===== src/rtl/dsp_mac_pkg.sv =====
`default_nettype none
// +----------------------------------------------------------------------------+
// | Module : dsp_mac_pkg                                                       |
// | Brief  : Mode names and mode-to-pipeline helpers for dsp_mac_modes         |
// | Rev    : 1.0  initial release                                              |
// +----------------------------------------------------------------------------+
package dsp_mac_pkg;

  localparam string MODE_NONE    = "REGISTERED_NONE";
  localparam string MODE_IN      = "REGISTERED_IN";
  localparam string MODE_OUT     = "REGISTERED_OUT";
  localparam string MODE_INOUT   = "REGISTERED_INOUT";
  localparam string MODE_PARTIAL = "REGISTERED_PARTIAL";
  localparam string MODE_FULL    = "REGISTERED_FULL";

  // Bit positions inside the stage-enable vector
  localparam int STG_IN  = 2;
  localparam int STG_MID = 1;
  localparam int STG_OUT = 0;

  // Stage enables {IN, MID, OUT}; unknown names map to all-bypass
  function automatic logic [2:0] mode_stages(input string mode);
    logic [2:0] stages;
    stages = 3'b000;
    if (mode == MODE_IN)           stages = 3'b100;
    else if (mode == MODE_OUT)     stages = 3'b001;
    else if (mode == MODE_INOUT)   stages = 3'b101;
    else if (mode == MODE_PARTIAL) stages = 3'b010;
    else if (mode == MODE_FULL)    stages = 3'b111;
    return stages;
  endfunction

  function automatic bit mode_is_valid(input string mode);
    return (mode == MODE_NONE)  || (mode == MODE_IN)      ||
           (mode == MODE_OUT)   || (mode == MODE_INOUT)   ||
           (mode == MODE_PARTIAL) || (mode == MODE_FULL);
  endfunction

  // Input-to-output latency equals the number of enabled stages
  function automatic int mode_latency(input string mode);
    logic [2:0] stages;
    stages = mode_stages(mode);
    return int'(stages[STG_IN]) + int'(stages[STG_MID]) + int'(stages[STG_OUT]);
  endfunction

endpackage
`default_nettype wire


===== src/rtl/dsp_pipe_reg.sv =====
`default_nettype none
// +----------------------------------------------------------------------------+
// | Module : dsp_pipe_reg                                                      |
// | Brief  : Optional pipeline register with clock enable, or a plain wire     |
// | Rev    : 1.0  initial release                                              |
// +----------------------------------------------------------------------------+
module dsp_pipe_reg #(
  parameter int WIDTH  = 1,
  parameter bit BYPASS = 1'b0
) (
  input  logic             clk,
  input  logic             rst_n,
  input  logic             ce,
  input  logic [WIDTH-1:0] d,
  output logic [WIDTH-1:0] q
);

  generate
    if (BYPASS) begin : g_bypass
      // Clock, reset and enable have no effect on a bypassed stage
      logic w_unused;
      assign w_unused = &{1'b0, clk, rst_n, ce};
      assign q = d;
    end else begin : g_reg
      logic [WIDTH-1:0] data_q;

      // Capture on enabled edges; async clear discards in-flight data
      always_ff @(posedge clk or negedge rst_n) begin
        if (!rst_n) begin
          data_q <= '0;
        end else if (ce) begin
          data_q <= d;
        end
      end

      assign q = data_q;
    end
  endgenerate

endmodule
`default_nettype wire


===== src/rtl/dsp_mac_modes.sv =====
`default_nettype none
// +----------------------------------------------------------------------------+
// | Module : dsp_mac_modes                                                     |
// | Brief  : Multiply-accumulate with selectable IN/MID/OUT register stages,   |
// |          clock enable and sticky accumulation-overflow flag               |
// | Rev    : 1.0  initial release                                              |
// +----------------------------------------------------------------------------+
module dsp_mac_modes
  import dsp_mac_pkg::*;
#(
  parameter int    A_WIDTH   = 2,
  parameter int    B_WIDTH   = 2,
  parameter int    OUT_WIDTH = 8,
  parameter int    SIGNED    = 0,
  parameter string MODE      = "REGISTERED_INOUT"
) (
  input  logic                 clk,
  input  logic                 rst_n,
  input  logic                 ce,
  input  logic                 in_valid,
  input  logic [A_WIDTH-1:0]   a,
  input  logic [B_WIDTH-1:0]   b,
  input  logic                 m,
  output logic [OUT_WIDTH-1:0] out,
  output logic                 out_valid,
  output logic                 ovf
);

  localparam logic [2:0] STAGES  = mode_stages(MODE);
  localparam bit         HAS_IN  = STAGES[STG_IN];
  localparam bit         HAS_MID = STAGES[STG_MID];
  localparam bit         HAS_OUT = STAGES[STG_OUT];
  localparam int         PW      = A_WIDTH + B_WIDTH;
  localparam int         IN_W    = 2 + A_WIDTH + B_WIDTH;
  localparam int         MID_W   = 2 + OUT_WIDTH;

  generate
    if (!mode_is_valid(MODE)) begin : g_bad_mode
      $error("dsp_mac_modes: unsupported MODE %s", MODE);
    end
    if (OUT_WIDTH < PW) begin : g_bad_width
      $error("dsp_mac_modes: OUT_WIDTH must be at least A_WIDTH+B_WIDTH");
    end
  endgenerate

  // ---------------- IN stage: {valid, m, a, b} ----------------
  logic [IN_W-1:0]    w_in_d;
  logic [IN_W-1:0]    w_in_q;
  logic               w_v1;
  logic               w_m1;
  logic [A_WIDTH-1:0] w_a1;
  logic [B_WIDTH-1:0] w_b1;

  assign w_in_d = {in_valid, m, a, b};

  dsp_pipe_reg #(.WIDTH(IN_W), .BYPASS(!HAS_IN)) u_stage_in (
    .clk   (clk),
    .rst_n (rst_n),
    .ce    (ce),
    .d     (w_in_d),
    .q     (w_in_q)
  );

  assign {w_v1, w_m1, w_a1, w_b1} = w_in_q;

  // ---------------- product, extended to the accumulator width ----------------
  logic [PW-1:0]        w_prod_u;
  logic signed [PW-1:0] w_prod_s;
  logic [OUT_WIDTH-1:0] w_p;

  // Full-precision product, then sign- or zero-extension by operand type
  always_comb begin
    w_prod_u = PW'(w_a1) * PW'(w_b1);
    w_prod_s = $signed(PW'($signed(w_a1))) * $signed(PW'($signed(w_b1)));
    if (SIGNED != 0) begin
      w_p = OUT_WIDTH'(w_prod_s);
    end else begin
      w_p = OUT_WIDTH'(w_prod_u);
    end
  end

  // ---------------- MID stage: {valid, m, product} ----------------
  logic [MID_W-1:0]     w_mid_d;
  logic [MID_W-1:0]     w_mid_q;
  logic                 w_v2;
  logic                 w_m2;
  logic [OUT_WIDTH-1:0] w_p2;

  assign w_mid_d = {w_v1, w_m1, w_p};

  dsp_pipe_reg #(.WIDTH(MID_W), .BYPASS(!HAS_MID)) u_stage_mid (
    .clk   (clk),
    .rst_n (rst_n),
    .ce    (ce),
    .d     (w_mid_d),
    .q     (w_mid_q)
  );

  assign {w_v2, w_m2, w_p2} = w_mid_q;

  // ---------------- accumulate point ----------------
  logic [OUT_WIDTH-1:0] acc_d;
  logic [OUT_WIDTH-1:0] acc_q;
  logic                 ovf_d;
  logic                 ovf_q;
  logic [OUT_WIDTH-1:0] w_acc_sel;
  logic [OUT_WIDTH:0]   w_sum;
  logic [OUT_WIDTH-1:0] w_s;
  logic                 w_add_ovf;

  // s = (m ? acc : 0) + p with wrap; overflow is carry-out or signed overflow
  always_comb begin
    w_acc_sel = w_m2 ? acc_q : '0;
    w_sum     = {1'b0, w_acc_sel} + {1'b0, w_p2};
    w_s       = w_sum[OUT_WIDTH-1:0];
    if (SIGNED != 0) begin
      w_add_ovf = (w_acc_sel[OUT_WIDTH-1] == w_p2[OUT_WIDTH-1]) &&
                  (w_s[OUT_WIDTH-1] != w_p2[OUT_WIDTH-1]);
    end else begin
      w_add_ovf = w_sum[OUT_WIDTH];
    end
    acc_d = w_s;
    ovf_d = w_m2 ? (ovf_q | w_add_ovf) : 1'b0;
  end

  // The accumulator and flag are always real state; they load only on valid data
  logic [OUT_WIDTH:0] w_acc_reg_d;
  logic [OUT_WIDTH:0] w_acc_reg_q;

  assign w_acc_reg_d = {ovf_d, acc_d};

  dsp_pipe_reg #(.WIDTH(OUT_WIDTH + 1), .BYPASS(1'b0)) u_stage_acc (
    .clk   (clk),
    .rst_n (rst_n),
    .ce    (ce & w_v2),
    .d     (w_acc_reg_d),
    .q     (w_acc_reg_q)
  );

  assign {ovf_q, acc_q} = w_acc_reg_q;

  // ---------------- OUT stage valid ----------------
  logic w_v3;

  dsp_pipe_reg #(.WIDTH(1), .BYPASS(!HAS_OUT)) u_stage_out (
    .clk   (clk),
    .rst_n (rst_n),
    .ce    (ce),
    .d     (w_v2),
    .q     (w_v3)
  );

  // Registered or combinational result; flag follows the same timing as out
  always_comb begin
    if (HAS_OUT) begin
      out = acc_q;
      ovf = rst_n & ovf_q;
    end else begin
      out = w_s;
      ovf = rst_n & (w_v2 ? ovf_d : ovf_q);
    end
    out_valid = rst_n & ce & w_v3;
  end

endmodule
`default_nettype wire


===== config.mk =====
export PLATFORM = asap7
export DESIGN_NAME = dsp_mac_modes
export DESIGN_NICKNAME = d
export VERILOG_FILES = /design/src/rtl/dsp_mac_pkg.sv /design/src/rtl/dsp_pipe_reg.sv /design/src/rtl/dsp_mac_modes.sv
export SDC_FILE = /design/constraint.sdc
export NUM_CORES = 1
export LEC_CHECK = 0
export ABC_CLOCK_PERIOD_IN_PS = 310
export BUFFER_PORTS_ARGS = -buffer_cell BUFx2_ASAP7_75t_R
export CELL_PAD_IN_SITES_DETAIL_PLACEMENT = 1
export CELL_PAD_IN_SITES_GLOBAL_PLACEMENT = 1
export CORE_AREA = 2 2 9.1 9.3
export CORNER = BC
export DETAILED_ROUTE_END_ITERATION = 10
export DIE_AREA = 0 0 11.1 11.3
export HOLD_SLACK_MARGIN = 3.0
export PLACE_DENSITY = 0.81
export SETUP_SLACK_MARGIN = 15.0
export SLEW_MARGIN = 20
export SYNTH_ARGS = -nofsm -noshare
export SYNTH_HDL_FRONTEND = slang
export SYNTH_HIERARCHICAL = 1
export SYNTH_MINIMUM_KEEP_SIZE = 0
export SYNTH_SLANG_ARGS = --single-unit

===== constraint.sdc =====
# times in ps, capacitances in fF
create_clock -name clk -period 310 [get_ports clk]
set_input_delay 31 -clock clk [delete_from_list [all_inputs] [get_ports clk]]
set_output_delay 31 -clock clk [all_outputs]
set_load 2 [all_outputs]

* Word-level counts from Yosys, hierarchy flattened
Index checks and enable logic that the tools add are counted.
** Word-level totals
- Bits in registers :: 16
- Input bits :: 9
- Word-level logic and storage cells :: 12
** Cells by class
- $add $sub $neg :: 1
- $mul :: 1
- Muxes and demuxes :: 2
- Bitwise operators :: 5
** Operators by type and width (number)
- $add 8x4->9 :: 1
- $mux 8 :: 1
- $and 1x1->1 :: 4
- $mul 2x2->4 :: 1
- $mux 1 :: 1
- $or 1x1->1 :: 1

* Logic depth before layout (Yosys ltp)
Gate-level depths: netlist of the first run.
- Depth in word-level cells :: 4
- Depth in mapped cells :: 15

* By module
The synthesis of the first run kept the hierarchy.
** By module, submodules not included
- dsp_mac_modes :: times used 1, cells each 81, area each 8.398 um^2, seq. area each 0.000 um^2
- dsp_pipe_reg at u_stage_acc :: times used 1, cells each 39, area each 6.036 um^2, seq. area each 3.412 um^2
- dsp_pipe_reg at u_stage_in :: times used 1, cells each 26, area each 3.835 um^2, seq. area each 2.274 um^2
- dsp_pipe_reg at u_stage_mid :: times used 1, cells each 10, area each 0.729 um^2, seq. area each 0.000 um^2
- dsp_pipe_reg at u_stage_out :: times used 1, cells each 5, area each 0.656 um^2, seq. area each 0.379 um^2

* Worst setup path after synthesis of the first run
No wires, ideal clock.
- Path type :: reg-to-reg
- Start point :: register u_stage_in.g_reg.data_q[4] (netlist: u_stage_in/q[4])
- End point :: register u_stage_acc.g_reg.data_q[7] (netlist: u_stage_acc/q[7])
- Data arrival time :: 300.1 ps
- Required time :: 295.4 ps
- Setup slack :: -4.8 ps
- Cell stages (with the launch flop) :: 16
- Path buffers :: 3
- Clock period less this slack :: 314.8 ps
- Cells stage by stage :: DFFASRHQNx1 > INVx1 > BUFx2 > BUFx3 > BUFx2 > AND3x1 > INVx1 > FAx1 > FAx1 > INVx1 > AO21x1 > AO21x1 > AO32x1 > AO22x2 > XNOR2x1 > AO21x2
** On the way
- Word-level cells in the longest chain between the ends :: 2
** RTL lines
- start, declared :: RTL line dsp_pipe_reg.sv:25 : logic [WIDTH-1:0] data_q;
- start signal, assigned :: RTL line dsp_pipe_reg.sv:30 : data_q <= '0;
- start signal, assigned :: RTL line dsp_pipe_reg.sv:32 : data_q <= d;
- $mux 8 :: RTL line dsp_mac_modes.sv:113 : w_acc_sel = w_m2 ? acc_q : '0;
- $add 8x4->9 :: RTL line dsp_mac_modes.sv:114 : w_sum = {1'b0, w_acc_sel} + {1'b0, w_p2};
- named net w_sum[7] :: RTL line dsp_mac_modes.sv:107 : logic [OUT_WIDTH:0] w_sum;
- end signal, assigned :: RTL line dsp_pipe_reg.sv:30
- end signal, assigned :: RTL line dsp_pipe_reg.sv:32
- end, declared :: RTL line dsp_pipe_reg.sv:25
The timed path passes the listed nets, and every way through them passes these cells.
A chain may end at the register's enable or synchronous reset.

* Worst setup path after layout of the first run
- Start point :: register u_stage_in.g_reg.data_q[0] (netlist: u_stage_in/q[0])
- End point :: register u_stage_acc.g_reg.data_q[7] (netlist: u_stage_acc/q[7])
** On the way
- Word-level cells in the longest chain between the ends :: 2
** RTL lines
- $mul 2x2->4 :: RTL line dsp_mac_modes.sv:73 : w_prod_u = PW'(w_a1) * PW'(w_b1);
- named net w_prod_u[1] :: RTL line dsp_mac_modes.sv:67 : logic [PW-1:0] w_prod_u;
- $add 8x4->9 :: RTL line dsp_mac_modes.sv:114
- named net w_sum[7] :: RTL line dsp_mac_modes.sv:107
The timed path passes the listed nets, and every way through them passes these cells.

==> results.yml, run 1 <==
run_status:
  status: "finished clean"
synthesis:
  synth_comb_area_leader: "simple AND/OR/NAND/NOR gates"
  ys_seq_area_share_pct: 30.9
  synthXorXnorAreaFrac_pct: 10.8
  synth-seq-cells: 16
  synthSimpleGateAreaFrac_pct: 20.2
  synth_fa_ha_area_share_pct: 3.41
  synth_compound_area_share_pct: 19.6
  avgSynthCellArea_um2: 0.122
  synthCells: 161
  yosysWarnings: 36
  synth.distinct_cells: 30
  synth_area_um2: 19.7
routing:
  vias: 1314
  drc: 0
  ant_nets: 0
  avgRoutedWirePerCell_um: 1.44
  vias_per_cell: 5.39
  dr.pass1.iters: 2
  drt_wl_total_um: 351
  drt_first_iter_violations: 55
worst_hold_path:
  min_path_type: "in2reg"
  min-delay-start: "in_valid"
  min_to: "u_stage_in/q[5]"
  hold_path_depth: 2
timing:
  slew_viol_final: 0
  rsz0062_at_grt: "no"
  finalSetupViolations: 0
  finalCritPeriodShare_pct: 92.5
  fin_crit_ps: 287
  fmax_mhz: 3490
  finalSetupTns_ps: 0
  tightest_slew_ps: 65.0
  slew_headroom_pct: 79.7
  clock_skew_ps: 2.16
  hold_viol_final: 0
  fin_ws_ps: 23.1
  holdWs_ps: 7.54
finish:
  fill_cells: 351
  insertedDiodeCount: 0
  final_area_um2: 22.8
  layout-drive-gt1-share_pct: 39.6
  syn2layout_area_growth_pct: 15.9
  final_nets: 204
clocking:
  clk_pin_slew_worst_paths_ps: 23
  numCtsBuffers: 3
  cts_sinks: 16
  cts_htree_levels: 1
  cts_tree: "built"
  cts.path.max_buffers: 2
  cts-root-buf: "BUFx2"
  clk_latency_ps: 33
place:
  gp_congestion: 0.505
  dp_hpwl_um: 258
  dp_slack_ps: 13.7
  portBuffers: 18
  placed_cell_area_um2: 21.6
setup_path:
  cp-end-kind: "register"
  worstPathRequired_ps: 331
  worst-r2r-cell-count: 13
  crit_start: "u_stage_in/q[0]"
  critPathKind: "reg2reg"
  ff2ff_setup_slack_ps: 23
  crit_fanout: 3
  startpoint_type: "register"
  crit_arrival_ps: 308
  r2r-start: "u_stage_in/q[0]"
  r2r_end: "u_stage_acc/q[7]"
global_routing:
  grt_pass1_wl_um: 554
  grt_overflow_total: 0
  grt_max_degree: 19
  track_usage_pct: 3.36
  first_global_vias: 1279
floorplan:
  fp.dieH_um: 11.3
  die_w_um: 11.1
  ios: 19
  die-area_um2: 125
  rows: 26
  coreArea_um2: 49.3
  initial_core_util_pct: 39.9
power_and_ir_drop:
  vdd_ir_drop_max_mv: 1.99
  p_per_area_mw_per_mm2: 13600
  p_leak_nw: 12.6
  finalPower_uw: 309
run:
  maxCapViolations: 0
[cells in the mapped netlist]
cell type / n / area share (%)
AND2x2: 10 / 4.5
BUFx2: 12 / 4.5
AO21x2: 7 / 3.6
BUFx12f: 2 / 2.7
OA211x2: 2 / 1.2
OR3x1: 1 / 0.45
OR2x2: 4 / 1.8
MAJx2: 2 / 1.3
OAI21x1: 3 / 1.8
TIEHIx1: 3 / 0.67
BUFx3: 2 / 0.89
NOR2x1: 16 / 7.1
OR4x2: 1 / 0.59
AO21x1: 16 / 7.1
DFFASRHQNx1: 16 / 31
AO22x1: 1 / 0.67
INVx1: 25 / 5.6
NOR2x2: 1 / 0.74
AO22x2: 1 / 0.74
AND3x1: 5 / 2.2
TIELOx1: 1 / 0.22
XNOR2x1: 2 / 1.8
BUFx6f: 1 / 0.74
AND5x1: 1 / 0.59
NAND2x1: 5 / 2.2
OA21x2: 4 / 2.1
XNOR2x2: 9 / 7.3
XOR2x2: 2 / 1.6
FAx1: 2 / 2.1
AO32x1: 4 / 2.4
[state kept, by name, indices dropped and copies added (netlist names)]
register       count
u_stage_in/q       6
u_stage_out/q      1
u_stage_acc/q      9
[area by class of cell]
| cell class | count | area, um2 | area share, % |
|---|---|---|---|
| Inverter | 25 | 1.11 | 4.86 |
| Tie cell | 20 | 0.875 | 3.84 |
| Sequential cell | 16 | 6.07 | 26.6 |
| Multi-Input combinational cell | 99 | 10.7 | 46.8 |
| Tap cell | 52 | 1.52 | 6.65 |
| Clock buffer | 4 | 0.394 | 1.73 |
| Timing Repair Buffer | 28 | 2.17 | 9.53 |
[power by group]
group | internal (mW) | total [mW] | switching [mW]
clock | 0.0276 | 0.0547 | 0.0271
combinational | 0.0824 | 0.159 | 0.0766
sequential | 0.0834 | 0.0956 | 0.0122
[kinds of logic (layout without fill, tap and decap cells)]
kind of cell | Yosys count | in the layout
AOI/OAI and AO/OA | 38 | 38
xor gates and xnor gates | 13 | 13
buffers and inverters | 42 | 57
and+or+nand+nor | 44 | 44
DFF | 16 | 16
other | 4 | 20
adders and majority gates | 4 | 4
[metrics by stage]
stage               util, %  cells
global route           46.2    244
CTS                    45.4    240
global placement       43.9    232
finish                 46.2    244
detailed placement     43.9    232
floorplan                 -    177
[placed cells by master, fill, tap and decap left out, drive strengths merged]
cell,count
XNOR2,11
NOR2,17
BUF,32
AND3,5
OA211,2
AO22,2
XOR2,2
OR3,1
TIELO,4
INV,25
AND2,10
TIEHI,16
FA,2
OR4,1
OA21,4
OR2,4
AND5,1
AO21,23
OAI21,3
NAND2,5
MAJ,2
DFFASRHQN,16
AO32,4
[routing by layer]
metal	vias to the layer above	part of all wire [%]	global-route usage, %	wire [um]
M1	533	-	-	-
M2	723	39	6.60	138
M3	47	50	6.96	175
M4	11	8.8	1.96	31
M5	0	1.7	0.772	6
M6	0	0	0	0
M7	-	0	0	0
[critical path, cell delays in order, from the launching register on]
cell         delay [ps]
DFFASRHQNx1          45
INVx1                13
AND2x2               18
XNOR2x2              24
INVx1                 8
FAx1                 23
FAx1                 27
INVx1                14
AO21x1               18
AO21x1               13
AO32x1               25
AO22x2               22
XNOR2x1               9
AO21x2               15
[repair_timing]
item | 4_1_cts | 5_1_grt
setup buffers | 3 | 4
resized for setup | 0 | 2
endpoints found under the setup margin | 1 | 1
hold endpoints to repair | 11 | 0
hold buffers | 1 | 0
pin swaps | 2 | 2
[worst max path at each step]
stage                        to
4_1_cts        u_stage_acc/q[7]
2_1_floorplan  u_stage_acc/q[7]
6_report       u_stage_acc/q[7]
5_1_grt        u_stage_acc/q[7]
3_5_place_dp   u_stage_acc/q[7]
3_3_place_gp   u_stage_acc/q[7]
(Power assumes the default switching activity.)
==> run 2: changes to the inputs <==
ABC_CLOCK_PERIOD_IN_PS = 240   (was 310)
REMOVE_ABC_BUFFERS = 1   (was not set)
clock period = 240 ps   (was 310 ps; I/O delays follow)
==> run 2 against run 1 <==
  * The flow now finishes with violations (negative setup slack)
  * Count of clock-buffer cells in the layout stayed put
  * Sequential share of layout area decreased by 1.6 points
  * Utilization rose by 2.9 points
  * Non-clock buffer count increased by 18
  * Power rose by 33%
  * Worst setup slack got worse by 60 ps
  * Clock skew grew 0.52 ps
  * First-iteration DRC count is 44% lower
  * Hold slack worse by 1.6 ps
  * Sequential power is 29% higher
  * Final cell count rose by 7.4%
  * Flip-flop and latch count stayed put
  * Critical path type unchanged
  * Largest cell class unchanged
==> results.yml, run 2 (synthesis results as in run 1) <==
floorplan:
  rows: 26
  ios: 19
  die-area_um2: 125
  initial_core_util_pct: 39.9
  fp.dieH_um: 11.3
  coreArea_um2: 49.3
  die_w_um: 11.1
power_and_ir_drop:
  p_per_area_mw_per_mm2: 17000
  vdd_ir_drop_max_mv: 2.74
  combPwrFrac_pct: 53.0
  intPower_uw: 259
  p_leak_nw: 13.8
  p_sw_share_pct: 37.1
  clkPwrFrac_pct: 17.0
  seqPwrFrac_pct: 30.0
  p_sw_uw: 152
routing:
  drt_first_iter_violations: 31
  vias_per_cell: 5.37
  dr.pass1.iters: 2
  drc: 0
  vias: 1408
  drt_wl_total_um: 381
  avgRoutedWirePerCell_um: 1.45
  ant_nets: 0
finish:
  layout-drive-gt1-share_pct: 45.2
  multiInputGateArea_um2: 10.6
  fill_cells: 375
  layout_commonest_cell: "BUFx2"
  insertedDiodeCount: 0
  syn2layout_area_growth_pct: 23.3
  final_cell_mix: "28 x BUFx2, 24 x INVx1, 21 x BUFx3"
  final_nets: 222
  largest_reg_flops: 9
  final_cells: 262
  regArea_um2: 6.07
  post-route-util_pct: 49.2
place:
  portBuffers: 18
  place_inst: 248
  gp_congestion: 0.526
  dp_slack_ps: -36.7
  dp_hpwl_um: 286
setup_path:
  critPathKind: "reg2reg"
  max_stage_delay_ps: 45
  worstPathCellList: "INVx1, AND2x2, XNOR2x2, INVx2, FAx1, FAx1, INVx1, AO21x1, AO21x1, AO32x1, AO22x2, XNOR2x1, AO21x2"
  startpoint_type: "register"
  crit_start: "u_stage_in/q[0]"
  crit_fanout: 2
  worstPathRequired_ps: 263
  crit_arrival_ps: 300
  slowest_stage: "DFFASRHQNx1"
  r2r-start: "u_stage_in/q[0]"
  worst-r2r-cell-count: 13
  cp-end-kind: "register"
clocking:
  cts-root-buf: "BUFx2"
  cts_htree_levels: 1
  cts_tree: "built"
  clk_pin_slew_worst_paths_ps: 23
  cts.path.max_buffers: 2
  numCtsBuffers: 3
  clk_latency_ps: 33
  cts_sinks: 16
timing:
  finalSetupViolations: 6
  slew_viol_final: 0
  rsz0062_at_grt: "yes"
  fin_ws_ps: -36.5
  tightest_slew_ps: 67.1
  slew_headroom_pct: 79.0
  clock_skew_ps: 2.68
  fmax_mhz: 3620
  hold_viol_final: 0
  finalCritPeriodShare_pct: 115
  fin_crit_ps: 276
  holdWs_ps: 5.94
global_routing:
  first_global_vias: 1442
  grt_overflow_total: 0
  track_usage_pct: 3.79
  grt_pass1_wl_um: 627
  grt_max_degree: 19
run:
  maxCapViolations: 0
run_status:
  status: "complete, but fails checks"
  violations: "negative setup slack"
worst_hold_path:
  min_path_type: "in2async"
==> run 2: cell types whose count changed in the layout (fill, tap and decap cells not counted) <==
cell,change
AND2x4,-1
AO21x1,-1
BUFx3,+12
BUFx2,+6
AND2x2,+1
AO21x2,+1
==> run 2: repair_timing <==
action	4_1_cts	5_1_grt
endpoints found under the setup margin	6	6
pin swaps	4	1
hold buffers	7	0
setup buffers	2	1
endpoints found under the hold margin	22	0
resized for setup	2	0
==> run 2: cell type report <==
cell class / instances / area share, %
Multi-Input combinational cell: 99 / 43.8
Sequential cell: 16 / 25.0
Timing Repair Buffer: 46 / 15.1
Tap cell: 52 / 6.26
Inverter: 25 / 4.57
Tie cell: 20 / 3.61
Clock buffer: 4 / 1.62
==> run 2: critical path: cells and delay by family, from the launching register on <==
family          cells  cell delay (ps)
buf+inv             3               31
compound gates      5               92
simple gates        1               17
flops               1               45
xor+xnor            2               34
fa+ha+maj           2               46
==> run 2: metrics by stage <==
step	area [um2]	setup TNS (ps)	power [mW]
2_1_floorplan	18.6	-220	0.287
6_report	24.2	-157	0.411
3_3_place_gp	23.0	-126	0.336
3_5_place_dp	23.0	-151	0.339
4_1_cts	24.1	-149	0.413
5_1_grt	24.2	-204	0.427
==> run 2: routing by layer <==
metal  up-vias  wire [um]  GRT usage [%]
M6           0          0              0
M2         772        138           7.25
M4          11         37           2.12
M5           0          5          0.672
M7           -          0              0
M3          55        200           8.23
M1         570          -              -
==> run 2: worst paths after layout <==
| path | endpoint | slack, ps |
|---|---|---|
| worst max-delay path | u_stage_acc/q[7] | -36 |
| worst min-delay path | u_stage_in/q[2] | 6 |
| worst max register to register | u_stage_acc/q[7] | -36 |
| worst min register to register | u_stage_acc/q[4] | 54 |
| max in group asynchronous | u_stage_acc/q[1] | 220 |
| min in group clk | u_stage_in/q[5] | 12 |
==> run 2: power by group through the flow <==
stage / Sequential (mW) / Clock (mW) / Combinational (mW)
5_1_grt: 0.125 / 0.0735 / 0.229
3_3_place_gp: 0.125 / 0 / 0.211
4_1_cts: 0.123 / 0.0709 / 0.219
3_5_place_dp: 0.126 / 0 / 0.214
6_report: 0.123 / 0.0698 / 0.218
2_1_floorplan: 0.125 / 0 / 0.162
==> run 3: changes to the inputs <==
PLACE_DENSITY = not set   (was 0.81)
PLACE_DENSITY_LB_ADDON = 0.2   (was not set)
==> run 3 against run 2 <==
  * The flow still finishes with violations (negative setup slack)
  * Register-to-register slack worse by 2 ps
  * Via count up 0.50%
  * First-iteration DRC count up 97%
  * Design area up 0.78%
  * Routed wire length unchanged
  * Flip-flop and latch count unchanged
  * Power down 3.5%
  * Count of clock-buffer cells in the layout down 1
  * Combinational power up 4%
  * Non-clock buffer count up 3
==> results.yml, run 3 (synthesis results as in run 1) <==
clocking:
  cts_tree: "built"
  cts_sinks: 16
  clk_latency_ps: 32
  cts_htree_levels: 1
  clk_pin_slew_worst_paths_ps: 21
  numCtsBuffers: 3
  cts.path.max_buffers: 2
  cts-root-buf: "BUFx2"
setup_path:
  r2r_end: "u_stage_acc/q[5]"
  worst-r2r-cell-count: 13
  crit_end: "u_stage_acc/q[5]"
  startpoint_type: "register"
  worstPathRequired_ps: 262
  crit_fanout: 2
  cp-end-kind: "register"
  ff2ff_setup_slack_ps: -39
  r2r-start: "u_stage_in/q[3]"
  crit_start: "u_stage_in/q[3]"
  crit_arrival_ps: 300
  critPathKind: "reg2reg"
floorplan:
  die-area_um2: 125
  die_w_um: 11.1
  ios: 19
  rows: 26
  initial_core_util_pct: 39.9
  fp.dieH_um: 11.3
  coreArea_um2: 49.3
finish:
  final_cells: 264
  layout-drive-gt1-share_pct: 45.8
  layout_commonest_cell: "BUFx3"
  insertedDiodeCount: 0
  multiInputGateArea_um2: 10.6
  post-route-util_pct: 49.6
  final_nets: 225
  fill_cells: 375
  regArea_um2: 6.07
  largest_reg_flops: 9
  syn2layout_area_growth_pct: 24.3
  final_cell_mix: "26 x BUFx3, 25 x BUFx2, 24 x INVx1"
timing:
  slew_headroom_pct: 78.7
  fin_ws_ps: -38.8
  finalCritPeriodShare_pct: 116
  rsz0062_at_grt: "yes"
  fin_crit_ps: 279
  slew_viol_final: 0
  tightest_slew_ps: 68.3
  clock_skew_ps: 3.26
  fmax_mhz: 3590
  holdWs_ps: 4.73
  hold_viol_final: 0
  finalSetupViolations: 6
place:
  gp_congestion: 0.515
  portBuffers: 18
  place_inst: 249
  dp_hpwl_um: 300
global_routing:
  grt_max_degree: 19
  grt_overflow_total: 0
  track_usage_pct: 3.81
  first_global_vias: 1498
  grt_pass1_wl_um: 634
power_and_ir_drop:
  p_leak_nw: 14.1
  seqPwrFrac_pct: 31.0
  p_sw_share_pct: 37.8
  p_sw_uw: 150
  clkPwrFrac_pct: 12.1
  combPwrFrac_pct: 56.9
  vdd_ir_drop_max_mv: 2.45
  intPower_uw: 247
  p_per_area_mw_per_mm2: 16200
routing:
  vias: 1415
  vias_per_cell: 5.36
  wl_m4_um: 25
  drc: 0
  avgRoutedWirePerCell_um: 1.44
  ant_nets: 0
  drt_wl_total_um: 381
  drt_first_iter_violations: 61
  dr.pass1.iters: 4
  m2Wirelength_um: 132
  dr_wl_m3_um: 213
run:
  maxCapViolations: 0
run_status:
  violations: "negative setup slack"
  status: "complete, but fails checks"
worst_hold_path:
  min_path_type: "in2reg"
==> run 3: cell count changes in the layout (fill, tap and decap cells not counted), sizes merged <==
cell  previous run  this run
BUF             50        52
==> run 3: through the flow <==
| step | worst slack (ps) | cell area [um2] | setup TNS, ps | total power, mW |
|---|---|---|---|---|
| CTS | -39.3 | 23.8 | -152 | 0.395 |
| floorplan | -64.8 | 18.6 | -220 | 0.287 |
| finish | -38.8 | 24.4 | -187 | 0.397 |
| detailed placement | -41.9 | 23.1 | -159 | 0.344 |
| global placement | -34.4 | 23.1 | -133 | 0.340 |
| global route | -47.5 | 24.4 | -238 | 0.413 |
==> run 3: routing by layer <==
layer	track usage [%]	vias up	share of wire, %
M7	0	-	0
M6	0	0	0
M5	0.940	0	2.1
M4	1.51	12	6.6
M3	8.88	51	56
M2	6.93	778	35
M1	-	574	-
==> run 3: critical path, cell delays in order, from the launching register on <==
cell	delay, ps
DFFASRHQNx1	45
INVx1	12
AND2x2	17
XNOR2x2	25
INVx2	7
FAx1	20
FAx1	27
INVx1	13
AO21x1	18
AO21x1	14
AO32x1	24
BUFx3	14
XNOR2x2	19
AO21x2	14
==> run 3: layout make-up <==
cell class | instances | share of cell area (%)
tie | 20 | 3.58
sequential | 16 | 24.8
tap | 52 | 6.21
clock buffer | 3 | 0.896
timing repair buffer | 49 | 16.5
multi-input combinational | 99 | 43.5
inverter | 25 | 4.54
==> run 3: repair_timing <==
item	in CTS	in global routing
setup buffers	2	6
setup endpoints to repair	6	6
hold endpoints to repair	19	0
hold buffers	4	0
gates resized for setup	2	1
pin swaps	7	1
==> run 3: worst min path at each step <==
stage	cells after the start	start	to	slack (ps)
floorplan	0	rst_n	u_stage_acc/q[0]	7
global placement	1	rst_n	u_stage_acc/q[0]	31
detailed placement	1	rst_n	u_stage_acc/q[1]	32
CTS	2	b[1]	u_stage_in/q[1]	4
global route	2	b[1]	u_stage_in/q[1]	3
finish	2	a[0]	u_stage_in/q[2]	5
==> run 3: power groups by stage <==
stage	combinational, mW	clock [mW]	sequential (mW)
after CTS	0.222	0.0494	0.123
after detailed placement	0.219	0	0.126
final	0.226	0.0478	0.123
after global placement	0.216	0	0.125
after floorplan	0.162	0	0.125
after global routing	0.238	0.0514	0.124
